**config.mk**
```make
export PLATFORM = ihp-sg13g2
export DESIGN_NAME = b_ram_sched_flat
export DESIGN_NICKNAME = d
export VERILOG_FILES = /design/src/rtl/b_ram_sched_if.sv /design/src/rtl/b_ram_sched.sv /design/src/flat_wrapper.sv
export SDC_FILE = /design/constraint.sdc
export NUM_CORES = 1
export LEC_CHECK = 0
export BUFFER_PORTS_ARGS = -buffer_cell sg13g2_buf_2
export CORE_MARGIN = 17
export CORE_UTILIZATION = 40
export CTS_BUF_LIST = sg13g2_buf_16
export CTS_CLUSTER_SIZE = 7
export DETAILED_ROUTE_END_ITERATION = 7
export PLACE_DENSITY = 0.64
export SLEW_MARGIN = 25
export SYNTH_ARGS = -nofsm -noshare
export SYNTH_HDL_FRONTEND = slang
export SYNTH_SLANG_ARGS = --single-unit
```
**constraint.sdc**
```tcl
create_clock -name clk -period 1.4 [get_ports clk]
set_input_delay 0.28 -clock clk [delete_from_list [all_inputs] [get_ports clk]]
set_output_delay 0.28 -clock clk [all_outputs]
set_load 0.05 [all_outputs]
```
**src/rtl/b_ram_sched_if.sv**
```systemverilog
// b_ram_sched_if: request/RAM-side bundle between the SCAN stage controller,
// the b-RAM scheduler and the b RAM.
// master = controller/RAM side (drives requests, observes beats); slave = scheduler.
interface b_ram_sched_if;
  // write request port
  logic       wr_valid;
  logic       wr_ready;
  logic [4:0] wr_layer;
  logic [8:0] wr_node;
  // read request port
  logic       rd_valid;
  logic       rd_ready;
  logic [4:0] rd_layer;
  logic [8:0] rd_node;
  // RAM-facing beat outputs
  logic [4:0] layer_w;
  logic [4:0] layer_r;
  logic [3:0] cnta;
  logic [3:0] cntb;
  logic [8:0] w_address;
  logic [8:0] r_address;
  logic       w_en;
  logic       r_en;
  logic       rdata_valid;
  logic       rdata_last;
  logic       err;

  modport master (
    output wr_valid, wr_layer, wr_node, rd_valid, rd_layer, rd_node,
    input  wr_ready, rd_ready, layer_w, layer_r, cnta, cntb, w_address, r_address,
    input  w_en, r_en, rdata_valid, rdata_last, err
  );

  modport slave (
    input  wr_valid, wr_layer, wr_node, rd_valid, rd_layer, rd_node,
    output wr_ready, rd_ready, layer_w, layer_r, cnta, cntb, w_address, r_address,
    output w_en, r_en, rdata_valid, rdata_last, err
  );
endinterface

```
**src/rtl/b_ram_sched.sv**
```systemverilog
// b_ram_sched: splits b-RAM write/read requests into per-beat layer/counter/address/enable.
// Latency: first beat one cycle after acceptance, then one beat per cycle.
// Backpressure: wr_ready/rd_ready low while a burst runs (read also on a RAW hazard).
// Ports: clk/rst (async, active-high) plus bus (b_ram_sched_if.slave) carrying both
// request handshakes and all RAM-facing outputs. Optional macro B_RAM_RAW_CHECK_EN
// enables the read-after-write interlock; without it rd_ready depends only on the read FSM.
module b_ram_sched #(
  parameter int P    = 128,
  parameter int Q    = 6,
  parameter int LOGN = 10
) (
  input  logic         clk,
  input  logic         rst,
  b_ram_sched_if.slave bus
);

  // A read beat carries P lanes, a write beat 2P; layer L holds 2^L values.
  localparam int RD_TH = $clog2(P);
  localparam int WR_TH = RD_TH + 1;

  if (P < 2 || Q < 1) begin : g_bad_cfg
    $error("b_ram_sched: unsupported P/Q");
  end

  typedef enum logic {IDLE = 1'b0, RUN = 1'b1} state_e;

  function automatic logic legal(input logic [4:0] l, input logic [8:0] n);
    if (l == 5'd0 || int'(l) > LOGN) return 1'b0;
    return (32'(n) >> (LOGN - int'(l))) == 32'd0;
  endfunction

  function automatic logic [3:0] last_beat(input logic [4:0] l, input int th);
    if (int'(l) <= th) return 4'd0;
    return 4'((32'd1 << (int'(l) - th)) - 32'd1);
  endfunction

  // Multi-beat layers start at node 0; the beat counter selects the slice.
  function automatic logic [8:0] beat_addr(input logic [4:0] l, input logic [8:0] n);
    return (int'(l) <= RD_TH) ? n : 9'd0;
  endfunction

`ifdef B_RAM_RAW_CHECK_EN
  function automatic logic conflict(input logic [4:0] la, input logic [8:0] na,
                                    input logic [4:0] lb, input logic [8:0] nb);
    return (la == lb && na == nb) || (int'(la) > RD_TH && int'(lb) > RD_TH);
  endfunction
`endif

  state_e     wr_state_q, wr_state_d, rd_state_q, rd_state_d;
  logic [4:0] layer_w_q, layer_w_d, layer_r_q, layer_r_d;
  logic [3:0] cnta_q, cnta_d, cntb_q, cntb_d;
  logic [3:0] w_last_q, w_last_d, r_last_q, r_last_d;
  logic [8:0] w_addr_q, w_addr_d, r_addr_q, r_addr_d;
  logic       rdv_q, rdl_q, err_q, err_d;
  logic       wr_rdy, rd_rdy, w_en, r_en, rd_stall;
  logic       wr_legal, rd_legal, wr_take, rd_take;
`ifdef B_RAM_RAW_CHECK_EN
  logic [8:0] w_node_q, w_node_d;
  logic       hold_q, hold_d;    // read accepted together with a conflicting write
  logic [4:0] pl_q, pl_d;
  logic [8:0] pn_q, pn_d;
`endif

  // ---------------- output / handshake logic ----------------
  always_comb begin
    wr_rdy = (wr_state_q == IDLE);
    w_en   = (wr_state_q == RUN);
`ifdef B_RAM_RAW_CHECK_EN
    rd_stall = w_en && conflict(bus.rd_layer, bus.rd_node, layer_w_q, w_node_q);
    r_en     = (rd_state_q == RUN) && !hold_q;
`else
    rd_stall = 1'b0;
    r_en     = (rd_state_q == RUN);
`endif
    rd_rdy   = (rd_state_q == IDLE) && !rd_stall;
    wr_legal = legal(bus.wr_layer, bus.wr_node);
    rd_legal = legal(bus.rd_layer, bus.rd_node);
    wr_take  = bus.wr_valid && wr_rdy && wr_legal;
    rd_take  = bus.rd_valid && rd_rdy && rd_legal;
    err_d    = (bus.wr_valid && wr_rdy && !wr_legal) || (bus.rd_valid && rd_rdy && !rd_legal);
  end

  // ---------------- write FSM next state ----------------
  always_comb begin
    wr_state_d = wr_state_q;
    layer_w_d  = layer_w_q;
    cnta_d     = cnta_q;
    w_last_d   = w_last_q;
    w_addr_d   = w_addr_q;
`ifdef B_RAM_RAW_CHECK_EN
    w_node_d   = w_node_q;
`endif
    unique case (wr_state_q)
      IDLE: begin
        if (wr_take) begin
          wr_state_d = RUN;
          layer_w_d  = bus.wr_layer;
          cnta_d     = 4'd0;
          w_last_d   = last_beat(bus.wr_layer, WR_TH);
          w_addr_d   = beat_addr(bus.wr_layer, bus.wr_node);
`ifdef B_RAM_RAW_CHECK_EN
          w_node_d   = bus.wr_node;
`endif
        end
      end
      RUN: begin
        if (cnta_q == w_last_q) wr_state_d = IDLE;
        else                    cnta_d     = cnta_q + 4'd1;
      end
    endcase
  end

  // ---------------- read FSM next state ----------------
  always_comb begin
    rd_state_d = rd_state_q;
    layer_r_d  = layer_r_q;
    cntb_d     = cntb_q;
    r_last_d   = r_last_q;
    r_addr_d   = r_addr_q;
`ifdef B_RAM_RAW_CHECK_EN
    hold_d     = hold_q;
    pl_d       = pl_q;
    pn_d       = pn_q;
`endif
    unique case (rd_state_q)
      IDLE: begin
        if (rd_take) begin
          rd_state_d = RUN;
`ifdef B_RAM_RAW_CHECK_EN
          // RAM outputs must keep their old values while parked, so park the request aside.
          if (wr_take && conflict(bus.rd_layer, bus.rd_node, bus.wr_layer, bus.wr_node)) begin
            hold_d = 1'b1;
            pl_d   = bus.rd_layer;
            pn_d   = bus.rd_node;
          end else begin
`else
          begin
`endif
            layer_r_d = bus.rd_layer;
            cntb_d    = 4'd0;
            r_last_d  = last_beat(bus.rd_layer, RD_TH);
            r_addr_d  = beat_addr(bus.rd_layer, bus.rd_node);
          end
        end
      end
      RUN: begin
`ifdef B_RAM_RAW_CHECK_EN
        if (hold_q) begin
          // Release on the write's last beat so the first read beat follows it directly.
          if (!w_en || cnta_q == w_last_q) begin
            hold_d    = 1'b0;
            layer_r_d = pl_q;
            cntb_d    = 4'd0;
            r_last_d  = last_beat(pl_q, RD_TH);
            r_addr_d  = beat_addr(pl_q, pn_q);
          end
        end else
`endif
        if (cntb_q == r_last_q) rd_state_d = IDLE;
        else                    cntb_d     = cntb_q + 4'd1;
      end
    endcase
  end

  // ---------------- state registers ----------------
  always_ff @(posedge clk or posedge rst) begin
    if (rst) begin
      wr_state_q <= IDLE;
      rd_state_q <= IDLE;
      layer_w_q  <= '0;
      layer_r_q  <= '0;
      cnta_q     <= '0;
      cntb_q     <= '0;
      w_last_q   <= '0;
      r_last_q   <= '0;
      w_addr_q   <= '0;
      r_addr_q   <= '0;
      rdv_q      <= 1'b0;
      rdl_q      <= 1'b0;
      err_q      <= 1'b0;
`ifdef B_RAM_RAW_CHECK_EN
      w_node_q   <= '0;
      hold_q     <= 1'b0;
      pl_q       <= '0;
      pn_q       <= '0;
`endif
    end else begin
      wr_state_q <= wr_state_d;
      rd_state_q <= rd_state_d;
      layer_w_q  <= layer_w_d;
      layer_r_q  <= layer_r_d;
      cnta_q     <= cnta_d;
      cntb_q     <= cntb_d;
      w_last_q   <= w_last_d;
      r_last_q   <= r_last_d;
      w_addr_q   <= w_addr_d;
      r_addr_q   <= r_addr_d;
      // RAM output register lags r_en by one cycle
      rdv_q      <= r_en;
      rdl_q      <= r_en && (cntb_q == r_last_q);
      err_q      <= err_d;
`ifdef B_RAM_RAW_CHECK_EN
      w_node_q   <= w_node_d;
      hold_q     <= hold_d;
      pl_q       <= pl_d;
      pn_q       <= pn_d;
`endif
    end
  end

  assign bus.wr_ready    = wr_rdy;
  assign bus.rd_ready    = rd_rdy;
  assign bus.layer_w     = layer_w_q;
  assign bus.layer_r     = layer_r_q;
  assign bus.cnta        = cnta_q;
  assign bus.cntb        = cntb_q;
  assign bus.w_address   = w_addr_q;
  assign bus.r_address   = r_addr_q;
  assign bus.w_en        = w_en;
  assign bus.r_en        = r_en;
  assign bus.rdata_valid = rdv_q;
  assign bus.rdata_last  = rdl_q;
  assign bus.err         = err_q;

endmodule

```
**src/flat_wrapper.sv**
```systemverilog
// flat-port wrapper written by rule: the top's interface ports become plain ports
module b_ram_sched_flat 
#(
  parameter int P    = 128,
  parameter int Q    = 6,
  parameter int LOGN = 10
)
  (clk, rst, bus_wr_valid, bus_wr_layer, bus_wr_node, bus_rd_valid, bus_rd_layer, bus_rd_node, bus_wr_ready, bus_rd_ready, bus_layer_w, bus_layer_r, bus_cnta, bus_cntb, bus_w_address, bus_r_address, bus_w_en, bus_r_en, bus_rdata_valid, bus_rdata_last, bus_err);
  b_ram_sched_if bus_i ();
  input  logic clk;
  input  logic rst;
  input wire logic [$bits(bus_i.wr_valid)-1:0] bus_wr_valid;
  input wire logic [$bits(bus_i.wr_layer)-1:0] bus_wr_layer;
  input wire logic [$bits(bus_i.wr_node)-1:0] bus_wr_node;
  input wire logic [$bits(bus_i.rd_valid)-1:0] bus_rd_valid;
  input wire logic [$bits(bus_i.rd_layer)-1:0] bus_rd_layer;
  input wire logic [$bits(bus_i.rd_node)-1:0] bus_rd_node;
  output wire logic [$bits(bus_i.wr_ready)-1:0] bus_wr_ready;
  output wire logic [$bits(bus_i.rd_ready)-1:0] bus_rd_ready;
  output wire logic [$bits(bus_i.layer_w)-1:0] bus_layer_w;
  output wire logic [$bits(bus_i.layer_r)-1:0] bus_layer_r;
  output wire logic [$bits(bus_i.cnta)-1:0] bus_cnta;
  output wire logic [$bits(bus_i.cntb)-1:0] bus_cntb;
  output wire logic [$bits(bus_i.w_address)-1:0] bus_w_address;
  output wire logic [$bits(bus_i.r_address)-1:0] bus_r_address;
  output wire logic [$bits(bus_i.w_en)-1:0] bus_w_en;
  output wire logic [$bits(bus_i.r_en)-1:0] bus_r_en;
  output wire logic [$bits(bus_i.rdata_valid)-1:0] bus_rdata_valid;
  output wire logic [$bits(bus_i.rdata_last)-1:0] bus_rdata_last;
  output wire logic [$bits(bus_i.err)-1:0] bus_err;
  assign bus_i.wr_valid = bus_wr_valid;
  assign bus_i.wr_layer = bus_wr_layer;
  assign bus_i.wr_node = bus_wr_node;
  assign bus_i.rd_valid = bus_rd_valid;
  assign bus_i.rd_layer = bus_rd_layer;
  assign bus_i.rd_node = bus_rd_node;
  assign bus_wr_ready = bus_i.wr_ready;
  assign bus_rd_ready = bus_i.rd_ready;
  assign bus_layer_w = bus_i.layer_w;
  assign bus_layer_r = bus_i.layer_r;
  assign bus_cnta = bus_i.cnta;
  assign bus_cntb = bus_i.cntb;
  assign bus_w_address = bus_i.w_address;
  assign bus_r_address = bus_i.r_address;
  assign bus_w_en = bus_i.w_en;
  assign bus_r_en = bus_i.r_en;
  assign bus_rdata_valid = bus_i.rdata_valid;
  assign bus_rdata_last = bus_i.rdata_last;
  assign bus_err = bus_i.err;
  b_ram_sched #(.P(P), .Q(Q), .LOGN(LOGN)) u_core (.clk(clk), .rst(rst), .bus(bus_i));
endmodule
```
# Word-level counts from Yosys, hierarchy flattened
# Index checks and enable logic that the tools add are counted.
dict set report op_classes {
  n_reduce_logical 20
  addsub 8
  n_eq_ne 6
  shifts 4
  mux 30
  order_cmp 5
  bitwise 2
}
# op n
set ops {}
lappend ops {{32-bit logical NOT} 2}
lappend ops {{1-bit by 32-bit left shift with 4-bit output (first input constant)} 2}
lappend ops {{9-bit by 32-bit right shift with 32-bit output} 2}
lappend ops {{4-bit two-way mux} 8}
lappend ops {{9-bit two-way mux} 2}
lappend ops {{1-bit two-way mux} 16}
lappend ops {{4-bit case mux with 2 select lines} 2}
lappend ops {{4-bit by 5-bit subtractor with 6-bit output (first input constant)} 2}
lappend ops {{5-bit by 4-bit greater-than comparator with 1-bit output (second input constant)} 2}
lappend ops {{5-bit by 3-bit <= comparator with 1-bit output (second input constant)} 2}
lappend ops {{5-bit logical NOT} 2}
lappend ops {{4-bit by 1-bit adder with 4-bit output (second input constant)} 2}
lappend ops {{4-bit equality test} 2}
lappend ops {{2-bit AND reduction} 4}
lappend ops {{4-bit by 1-bit subtractor with 4-bit output (second input constant)} 2}
lappend ops {{1-bit logical AND} 7}
lappend ops {{5-bit by 3-bit subtractor with 6-bit output (second input constant)} 1}
lappend ops {{5-bit by 4-bit subtractor with 6-bit output (second input constant)} 1}
lappend ops {{5-bit by 4-bit <= comparator with 1-bit output (second input constant)} 1}
lappend ops {{2-bit by 1-bit inequality test with 1-bit output (second input constant)} 2}
lappend ops {{2-bit inequality test (second input constant)} 2}
lappend ops {{1-bit case mux with 2 select lines} 2}
lappend ops {{1-bit logical OR} 3}
lappend ops {{1-bit logical NOT} 2}
lappend ops {{1-bit inverter} 2}
dict set report totals {
  out_inout_bits 43
  word_cells 88
  ff_bits 49
}

# Longest topological paths before layout
# Gate-level depths: netlist of run 1.
dict set report depth {
  depth_word 8
  depth_mapped 9
  mapped_depth_nobuf 6
}

# Worst setup path before layout of run 1
# Ideal clock, no wire load.
dict set report synth_path {
  path_kind {register to register}
  startpoint {reg u_core.rd_state_q (netlist: u_core.bus.r_en)}
  endpoint {reg u_core.layer_r_q[0] (netlist: u_core.bus.layer_r[0])}
  synth_period_minus_slack_ps 1372
  t_arrival_ps 1248
  stages_incl_launch_ff 6
  slack_ps 28
  path_cell_list {dfrbpq_1 -> inv_1 -> nand2_1 -> nor4_2 -> buf_2 -> mux2_1}
}
dict set report synth_between {
  elab_chain_len 4
}
# element line
set synth_lines {}
lappend synth_lines {{start, declared} b_ram_sched.sv:49} ;# state_e wr_state_q, wr_state_d, rd_state_q, rd_state_d;
lappend synth_lines {{start signal, assigned} b_ram_sched.sv:189} ;# rd_state_q <= rd_state_d;
lappend synth_lines {{1-bit inverter (no line) *} n/a}
lappend synth_lines {{named net bus_rd_ready} flat_wrapper.sv:19} ;# output wire logic [$bits(bus_i.rd_ready)-1:0] bus_rd_ready;
lappend synth_lines {{1-bit logical AND (2 in series)} b_ram_sched.sv:79} ;# rd_take = bus.rd_valid && rd_rdy && rd_legal;
lappend synth_lines {{2-bit AND reduction (no line) *} n/a}
lappend synth_lines {{end signal, assigned} b_ram_sched.sv:191} ;# layer_r_q <= layer_r_d;
lappend synth_lines {{end, declared} b_ram_sched.sv:50} ;# logic [4:0] layer_w_q, layer_w_d, layer_r_q, layer_r_d;
# The timed path passes the listed nets; every way through them passes the cells marked *.
# A chain may end at the register's enable or synchronous reset.

# Final worst setup path of run 1
dict set report layout_path {
  startpoint {in bus_wr_layer[1]}
  endpoint {reg u_core.layer_w_q[2] (netlist: u_core.bus.layer_w[2])}
}
dict set report layout_between {
  elab_chain_len 6
  elab_cells_between_ends 10
}
# element line
set layout_lines {}
lappend layout_lines {{start, declared} flat_wrapper.sv:13} ;# input wire logic [$bits(bus_i.wr_layer)-1:0] bus_wr_layer;
lappend layout_lines {{4-bit by 5-bit subtractor with 6-bit output (tied with other cells)} b_ram_sched.sv:29} ;# return (32'(n) >> (LOGN - int'(l))) == 32'd0;
lappend layout_lines {{9-bit by 32-bit right shift with 32-bit output / 1-bit logical OR (equally long branches)} {b_ram_sched.sv:29, b_ram_sched.sv:28}}
lappend layout_lines {{32-bit logical NOT / 1-bit two-way mux (equally long branches)} {b_ram_sched.sv:29, b_ram_sched.sv:28}}
lappend layout_lines {{1-bit two-way mux *} b_ram_sched.sv:29}
lappend layout_lines {{1-bit logical AND *} b_ram_sched.sv:78} ;# wr_take = bus.wr_valid && wr_rdy && wr_legal;
lappend layout_lines {{2-bit AND reduction (no line) *} n/a}
lappend layout_lines {{end signal, assigned} b_ram_sched.sv:190} ;# layer_w_q <= layer_w_d;
lappend layout_lines {{end, declared} b_ram_sched.sv:50}
# Mark *: on every way between the ends. The rest lies on a longest branch, timed or not.

==> results of run 1 <==
-- routing by layer --
metal	vias to the layer above	share of wire, %	GRT usage (%)
Metal5	-	0	0
Metal4	0	1.2	0.0934
Metal3	28	47	10.6
Metal2	959	52	16.0
Metal1	1207	-	-
-- logic make-up after synthesis --
family,Yosys count,share of synthesized area [%]
xor+xnor,9,2.85
simple gates,102,19.9
buf+inv,45,7.67
flops,49,52.3
mux,13,5.14
compound gates,58,12.2
-- synthesized netlist by cell type, drive strengths merged --
| cell type | count | area, µm² |
|---|---|---|
| nand2b | 6 | 54.4 |
| nor3 | 11 | 99.8 |
| mux2 | 13 | 236 |
| buf | 11 | 167 |
| a21oi | 10 | 90.7 |
| nor4 | 2 | 32.7 |
| and2 | 10 | 92.5 |
| nor2b | 9 | 81.6 |
| o21ai | 39 | 354 |
| dfrbpq | 49 | 2400 |
| nor2 | 15 | 109 |
| a22oi | 3 | 32.5 |
| or3 | 1 | 12.7 |
| xnor2 | 5 | 72.6 |
| a21o | 3 | 38.1 |
| inv | 34 | 185 |
| xor2 | 4 | 58.1 |
| nand3b | 1 | 12.7 |
| nand2 | 15 | 112 |
| or2 | 4 | 36.3 |
| a221oi | 3 | 43.5 |
| and3 | 3 | 38.1 |
| nand4 | 2 | 21.8 |
| nand3 | 23 | 209 |
-- power groups by stage --
stage          Sequential [W]  Clock, W  Combinational (W)
2_1_floorplan         0.00331         0           0.000500
3_3_place_gp          0.00271         0            0.00159
3_5_place_dp          0.00271         0            0.00161
4_1_cts               0.00271   0.00140            0.00161
5_1_grt               0.00275   0.00146            0.00171
6_report              0.00270   0.00139            0.00159
-- through the flow --
step	hold WS (ns)	area, µm²	power (W)	std cells
finish	0.259	5930	0.00568	398
global placement	0.262	5430	0.00430	379
floorplan	0.263	4590	0.00381	276
CTS	0.262	5880	0.00572	395
detailed placement	0.247	5430	0.00432	379
global route	0.272	5930	0.00592	398
-- worst max path at each step --
| stage | end | slack (ns) | startpoint | cells past startpoint |
|---|---|---|---|---|
| 6_report | u_core.bus.layer_w[2] | 0.08 | bus_wr_layer[1] | 9 |
| 5_1_grt | u_core.bus.r_address[6] | -0.01 | bus_rd_layer[0] | 9 |
| 4_1_cts | u_core.bus.w_address[8] | 0.1 | bus_wr_layer[1] | 9 |
| 3_5_place_dp | u_core.bus.cntb[0] | -0.07 | bus_rd_layer[0] | 9 |
| 3_3_place_gp | u_core.bus.cntb[0] | -0.06 | bus_rd_layer[0] | 9 |
| 2_1_floorplan | u_core.bus.layer_r[0] | 0.03 | u_core.bus.r_en | 5 |
-- cell type report --
cell class                      instances  area, µm²  area share, %
Clock buffer                            9        408           6.89
Inverter                               34        185           3.12
Sequential cell                        49       2400           40.5
Clock inverter                          7       38.1          0.643
Multi-Input combinational cell        182       1860           31.4
Timing Repair Buffer                  117       1040           17.5
-- flip-flops by register name (all words and copies together), names as in the netlist --
signal                  count
u_core.bus.cnta             4
u_core.bus.cntb             4
u_core.bus.err              1
u_core.bus.layer_r          5
u_core.bus.layer_w          5
u_core.bus.r_address        9
u_core.bus.r_en             1
u_core.bus.rdata_last       1
u_core.bus.rdata_valid      1
u_core.bus.w_address        9
u_core.bus.w_en             1
u_core.r_last_q             4
u_core.w_last_q             4
-- timing repair --
action                     4_1_cts  5_1_grt
setup buffers                    0        3
setup endpoints to repair        0       23
resized for setup                0        4
==> run metrics, run 1 <==
Total Wirelength 9180 µm; maxcap violations 0; die width 141 µm; worst path bufs/invs 3; WL Metal2 4770 µm; pins over their fanout limit 0; WS Path Type in2reg; commonest non-fill, non-tap cells in the layout buf_2 (81), dfrbpq_1 (49), inv_1 (41); via/cell ratio 5.51; VDD IR max 10,800 µV; Flop pwr share 47.6%; Layout area overhead 29.1%; antenna violations before repair 0; RSZ-0062 raised after global routing true; reg2reg end u_core.bus.cntb[0]; Metal4 wire length 108 µm; buffer depth of the longest clock path 2; GRT Util Overall 6.53%; Worst Path Required 1.44 ns; Final WS setup 0.0794 ns; worst clock skew 0.00195 ns; max frequency 0.757 GHz; register bit total from synthesis 49; Setup-failing EPs final 0; cell count of the worst hold path 0; post-synthesis sequential area ratio 52.3%; mapped cell area 4590 µm²; Slew HR 90.7%; HP Start u_core.bus.r_en; Setup WS pre-CTS -0.0689 ns; first-pass GRT wire length 14,900 µm; Mean Syn Cell Area 16.6 µm²; leakage power 344 nW; clock-pin transition on the worst setup and hold timing paths 0.02 ns; Post-CTS Hold Buffers 0; crit-path leading delay family compound AO/OA/AOI/OAI gates; Congestion Overflow GR 0; die area 19,900 µm²; Root Driver buf_16; Starting Density 42.2%; worst r2r src u_core.bus.cntb[0]; Final nets 425; CTS tree done; CP max stage delay 0.17 ns; Clock Latency Late Sink 0.16 ns; setup_tns 0 ns; period utilization 94.3%; Core Rows 27; Period minus WS final 1.32 ns; R2R Setup Slk 0.24 ns; status completed; final core utilization 54.5%; Final Hold Viols 0; via count 2,194; IO buf count 74; 1st-pass router iterations 4; core area 10,900 µm²; fillcell total 627; Die Y 141 µm; worst slew pin tran 0.234 ns; crit path max fanout 8; n_taps 0; drt wl/cell 23.1 µm; I/O pins 75; share of cells above drive strength 1 24.9%; R2R depth 6; HPWL Detailed 7150 µm; class of the worst hold path reg2reg; Synthesized Nets 308; commonest non-fill, non-tap cell in the layout buf_2; ANT nets after route 0; clock sink count 49; ant diodes 0; H-Tree Depth 3; CP arrival 1.36 ns; crit end category flop; fin. max-slew vios 0; crit-path cells buf_2, buf_2, nor2_1, a221oi_1, o21ai_1, a221oi_1, buf_1, nand2_2, mux2_1; vias in the first global route 2,337; routability cong. 0.504; slowest CP cell a221oi_1; Metal3 WL 4300 µm; yosys synthesis warning count 1; Num CTS Buffers 9; Sw Share 29.8%; sw power 0.00169 W; number of library cell types mapped by synthesis 31; Clock power frac 24.4%; drt drc 0; largest net degree at the start of global routing 9; Synth Instances 276; initial DRC count 114; Hold Path Sink u_core.bus.rdata_valid; Comb pwr share 28.0%; Internal 0.00399 W; CP Launch Type input port; PD cells 958 nW/µm²
No activity file was read; power rests on OpenSTA's default activity.
==> run 2, diff against run 1 <==
ABC_AREA = 1   (was unset)
==> run 2 against run 1 <==
  * Worst hold slack gained 0.011 ns
  * Global-route usage shrank 0.27 points
  * Synthesized cell count grew 13%
  * Non-clock buffer count shrank 6
  * Routed wire length shrank 4.8%
  * First-iteration DRC count grew 2.6%
  * Fmax grew 1.4%
  * Combinational power shrank 24%
  * Sequential share of layout area shrank 0.26 points
  * Critical path type unchanged
  * Critical endpoint is now u_core.bus.layer_w[0]
  * Largest power group unchanged
  * Highest routed layer unchanged
==> run metrics, run 2 <==
status completed (unchanged); antenna violations before repair 0 (unchanged); HP Start u_core.bus.layer_w[4] (was u_core.bus.r_en); Num CTS Buffers 9 (unchanged); CP max stage delay 0.11 ns (was 0.17 ns); CP Launch Type input port (unchanged); cell with the most instances after synthesis nand2_1 (was dfrbpq_1); ANT nets after route 0 (unchanged); Yosys top cell by area dfrbpq_1 (unchanged); Synthesized Nets 345 (was 308); max frequency 0.768 GHz (was 0.757 GHz); H-Tree Depth 3 (unchanged); WS Path Type in2reg (unchanged); CTS tree done (unchanged); share of cells above drive strength 1 23.5% (was 24.9%); leakage power 337 nW (was 344 nW); Final nets 457 (was 425); Core Rows 27 (unchanged); Final WS setup 0.0972 ns (was 0.0794 ns); routability cong. 0.503 (was 0.504); worst clock skew 0.00147 ns (was 0.00195 ns); n_taps 0 (unchanged); yosys synthesis warning count 1 (unchanged); first-pass GRT wire length 14,300 µm (was 14,900 µm); Setup-failing EPs final 0 (unchanged); period utilization 93.1% (was 94.3%); R2R Setup Slk 0.30 ns (was 0.24 ns); drt drc 0 (unchanged); initial DRC count 117 (was 114); final core utilization 54.6% (was 54.5%); mapped cell area 4640 µm² (was 4590 µm²); PD cells 851 nW/µm² (was 958 nW/µm²); I/O pins 75 (unchanged); crit-path cells buf_2, nand2_1, inv_1, nor2_1, o21ai_1, nand3_1, nand2b_1, nand2_1, nand2_1, nand3_1, buf_4, buf_4, buf_4, nand2_1, o21ai_1 (was buf_2, buf_2, nor2_1, a221oi_1, o21ai_1, a221oi_1, buf_1, nand2_2, mux2_1); Final Hold Viols 0 (unchanged); largest net degree at the start of global routing 9 (unchanged); IO buf count 74 (unchanged); clock sink count 49 (unchanged); Setup WS pre-CTS -0.0660 ns (was -0.0689 ns); GRT Util Overall 6.26% (was 6.53%); Period minus WS final 1.30 ns (was 1.32 ns); worst r2r src u_core.bus.cntb[3] (was u_core.bus.cntb[0]); VDD IR max 7350 µV (was 10,800 µV); most frequent cells after synthesis nand2_1 (97), dfrbpq_1 (49), o21ai_1 (35) (was dfrbpq_1 (49), o21ai_1 (39), inv_1 (34)); core area 10,900 µm² (about the same); Mean Syn Cell Area 14.8 µm² (was 16.6 µm²); via count 2,273 (was 2,194); HPWL Detailed 7010 µm (was 7150 µm); class of the worst hold path reg2reg (unchanged); most common flop cell mapped by yosys dfrbpq_1 (unchanged); CP dominant cell by count nand2_1; design area 5960 µm² (was 5930 µm²); worst slew pin tran 0.223 ns (was 0.234 ns); Area contributors post-synth dfrbpq_1 (52%), nand2_1 (15%), o21ai_1 (6.8%) (was dfrbpq_1 (52%), o21ai_1 (7.7%), mux2_1 (5.1%)); drt wl/cell 20.3 µm (was 23.1 µm); 1st-pass router iterations 4 (unchanged); Die Y 142 µm (was 141 µm); R2R depth 7 (was 6); Yosys top cell area share 51.8% (was 52.3%); commonest non-fill, non-tap cells in the layout nand2_1 (96), buf_2 (77), dfrbpq_1 (49) (was buf_2 (81), dfrbpq_1 (49), inv_1 (41)); CP arrival 1.34 ns (was 1.36 ns); via/cell ratio 5.29 (was 5.51); ant diodes 0 (unchanged); number of library cell types mapped by synthesis 25 (was 31); Congestion Overflow GR 0 (unchanged); Starting Density 42.4% (was 42.2%); Layout area overhead 28.6% (was 29.1%); fin. max-slew vios 0 (unchanged); reg2reg end u_core.bus.cntb[2] (was u_core.bus.cntb[0]); Clock Latency Late Sink 0.16 ns (about the same); slowest CP cell buf_4 (was a221oi_1); post-synthesis sequential area ratio 51.8% (was 52.3%); setup_tns 0 ns (unchanged); maxcap violations 0 (unchanged); buffer depth of the longest clock path 2 (unchanged); cell count of the worst hold path 1 (was 0); dpl cell area 5500 µm² (was 5430 µm²); Synth Instances 313 (was 276); Slew HR 91.1% (was 90.7%); Hold Path Sink u_core.bus.layer_w[4] (was u_core.bus.rdata_valid); crit end category flop (unchanged); crit path max fanout 8 (unchanged); die width 142 µm (was 141 µm); die area 20,100 µm² (was 19,900 µm²); Root Driver buf_16 (unchanged); pins over their fanout limit 0 (unchanged); vias in the first global route 2,454 (was 2,337); commonest non-fill, non-tap cell in the layout nand2_1 (was buf_2); Worst Path Required 1.44 ns (about the same); Total Wirelength 8740 µm (was 9180 µm); clock-pin transition on the worst setup and hold timing paths 0.02 ns (about the same); register bit total from synthesis 49 (unchanged)
-- run 2: kinds of logic after synthesis --
logic type                share of synthesized area [%]
buffers and inverters                              7.55
AOI/OAI and AO/OA                                  9.35
DFF                                                51.8
xor gates and xnor gates                           2.82
and+or+nand+nor                                    28.5
-- run 2: per-stage QoR --
stage / std cells / hold WS [ns] / total power [W]
3_3_place_gp: 413 / 0.266 / 0.00371
2_1_floorplan: 313 / 0.264 / 0.00331
4_1_cts: 429 / 0.274 / 0.00512
5_1_grt: 430 / 0.289 / 0.00529
6_report: 430 / 0.270 / 0.00508
3_5_place_dp: 413 / 0.266 / 0.00372
-- run 2: what timing repair did --
item                                    CTS  global route
endpoints found under the setup margin    0            17
gates resized for setup                   0             1
hold buffers                              0             0
setup buffers                             0             1
hold endpoints to repair                  0             0
-- run 2: area by class of cell --
class	instances	area [µm²]
flip-flops and latches	49	2400
clock inverters	7	38.1
multi-input cells	224	1890
inverters	30	176
fillers	666	4960
clock buffers	9	408
repair buffers	111	1050
-- run 2: power breakdown --
group          switching (W)  internal (W)
Sequential          0.000131       0.00235
Clock               0.000434      0.000949
Combinational       0.000843      0.000368
-- run 2: worst max-delay path: cells and delay by family --
kind                   cells  cell delay [ns]
AOI/OAI and AO/OA          2             0.11
buffers and inverters      5             0.45
and+or+nand+nor            8             0.50
-- run 2: how the worst max path moves through the flow --
| stage | startpoint | to | slack, ns | cells past startpoint |
|---|---|---|---|---|
| after floorplan | u_core.bus.r_en | u_core.bus.cntb[3] | 0.01 | 8 |
| after global placement | bus_wr_layer[0] | u_core.bus.cnta[0] | -0.03 | 14 |
| after detailed placement | bus_wr_layer[1] | u_core.bus.w_address[5] | -0.07 | 13 |
| after CTS | bus_wr_layer[0] | u_core.bus.cnta[0] | 0.11 | 14 |
| after global routing | bus_wr_layer[0] | u_core.bus.layer_w[0] | -0.03 | 15 |
| final | bus_wr_layer[1] | u_core.bus.layer_w[0] | 0.1 | 15 |
-- run 2: per-layer routing --
metal / GRT usage [%] / vias up / wire length [µm]
Metal1: - / 1273 / -
Metal2: 15.0 / 990 / 4580
Metal3: 10.5 / 10 / 4130
Metal4: 0 / 0 / 31
Metal5: 0 / - / 0
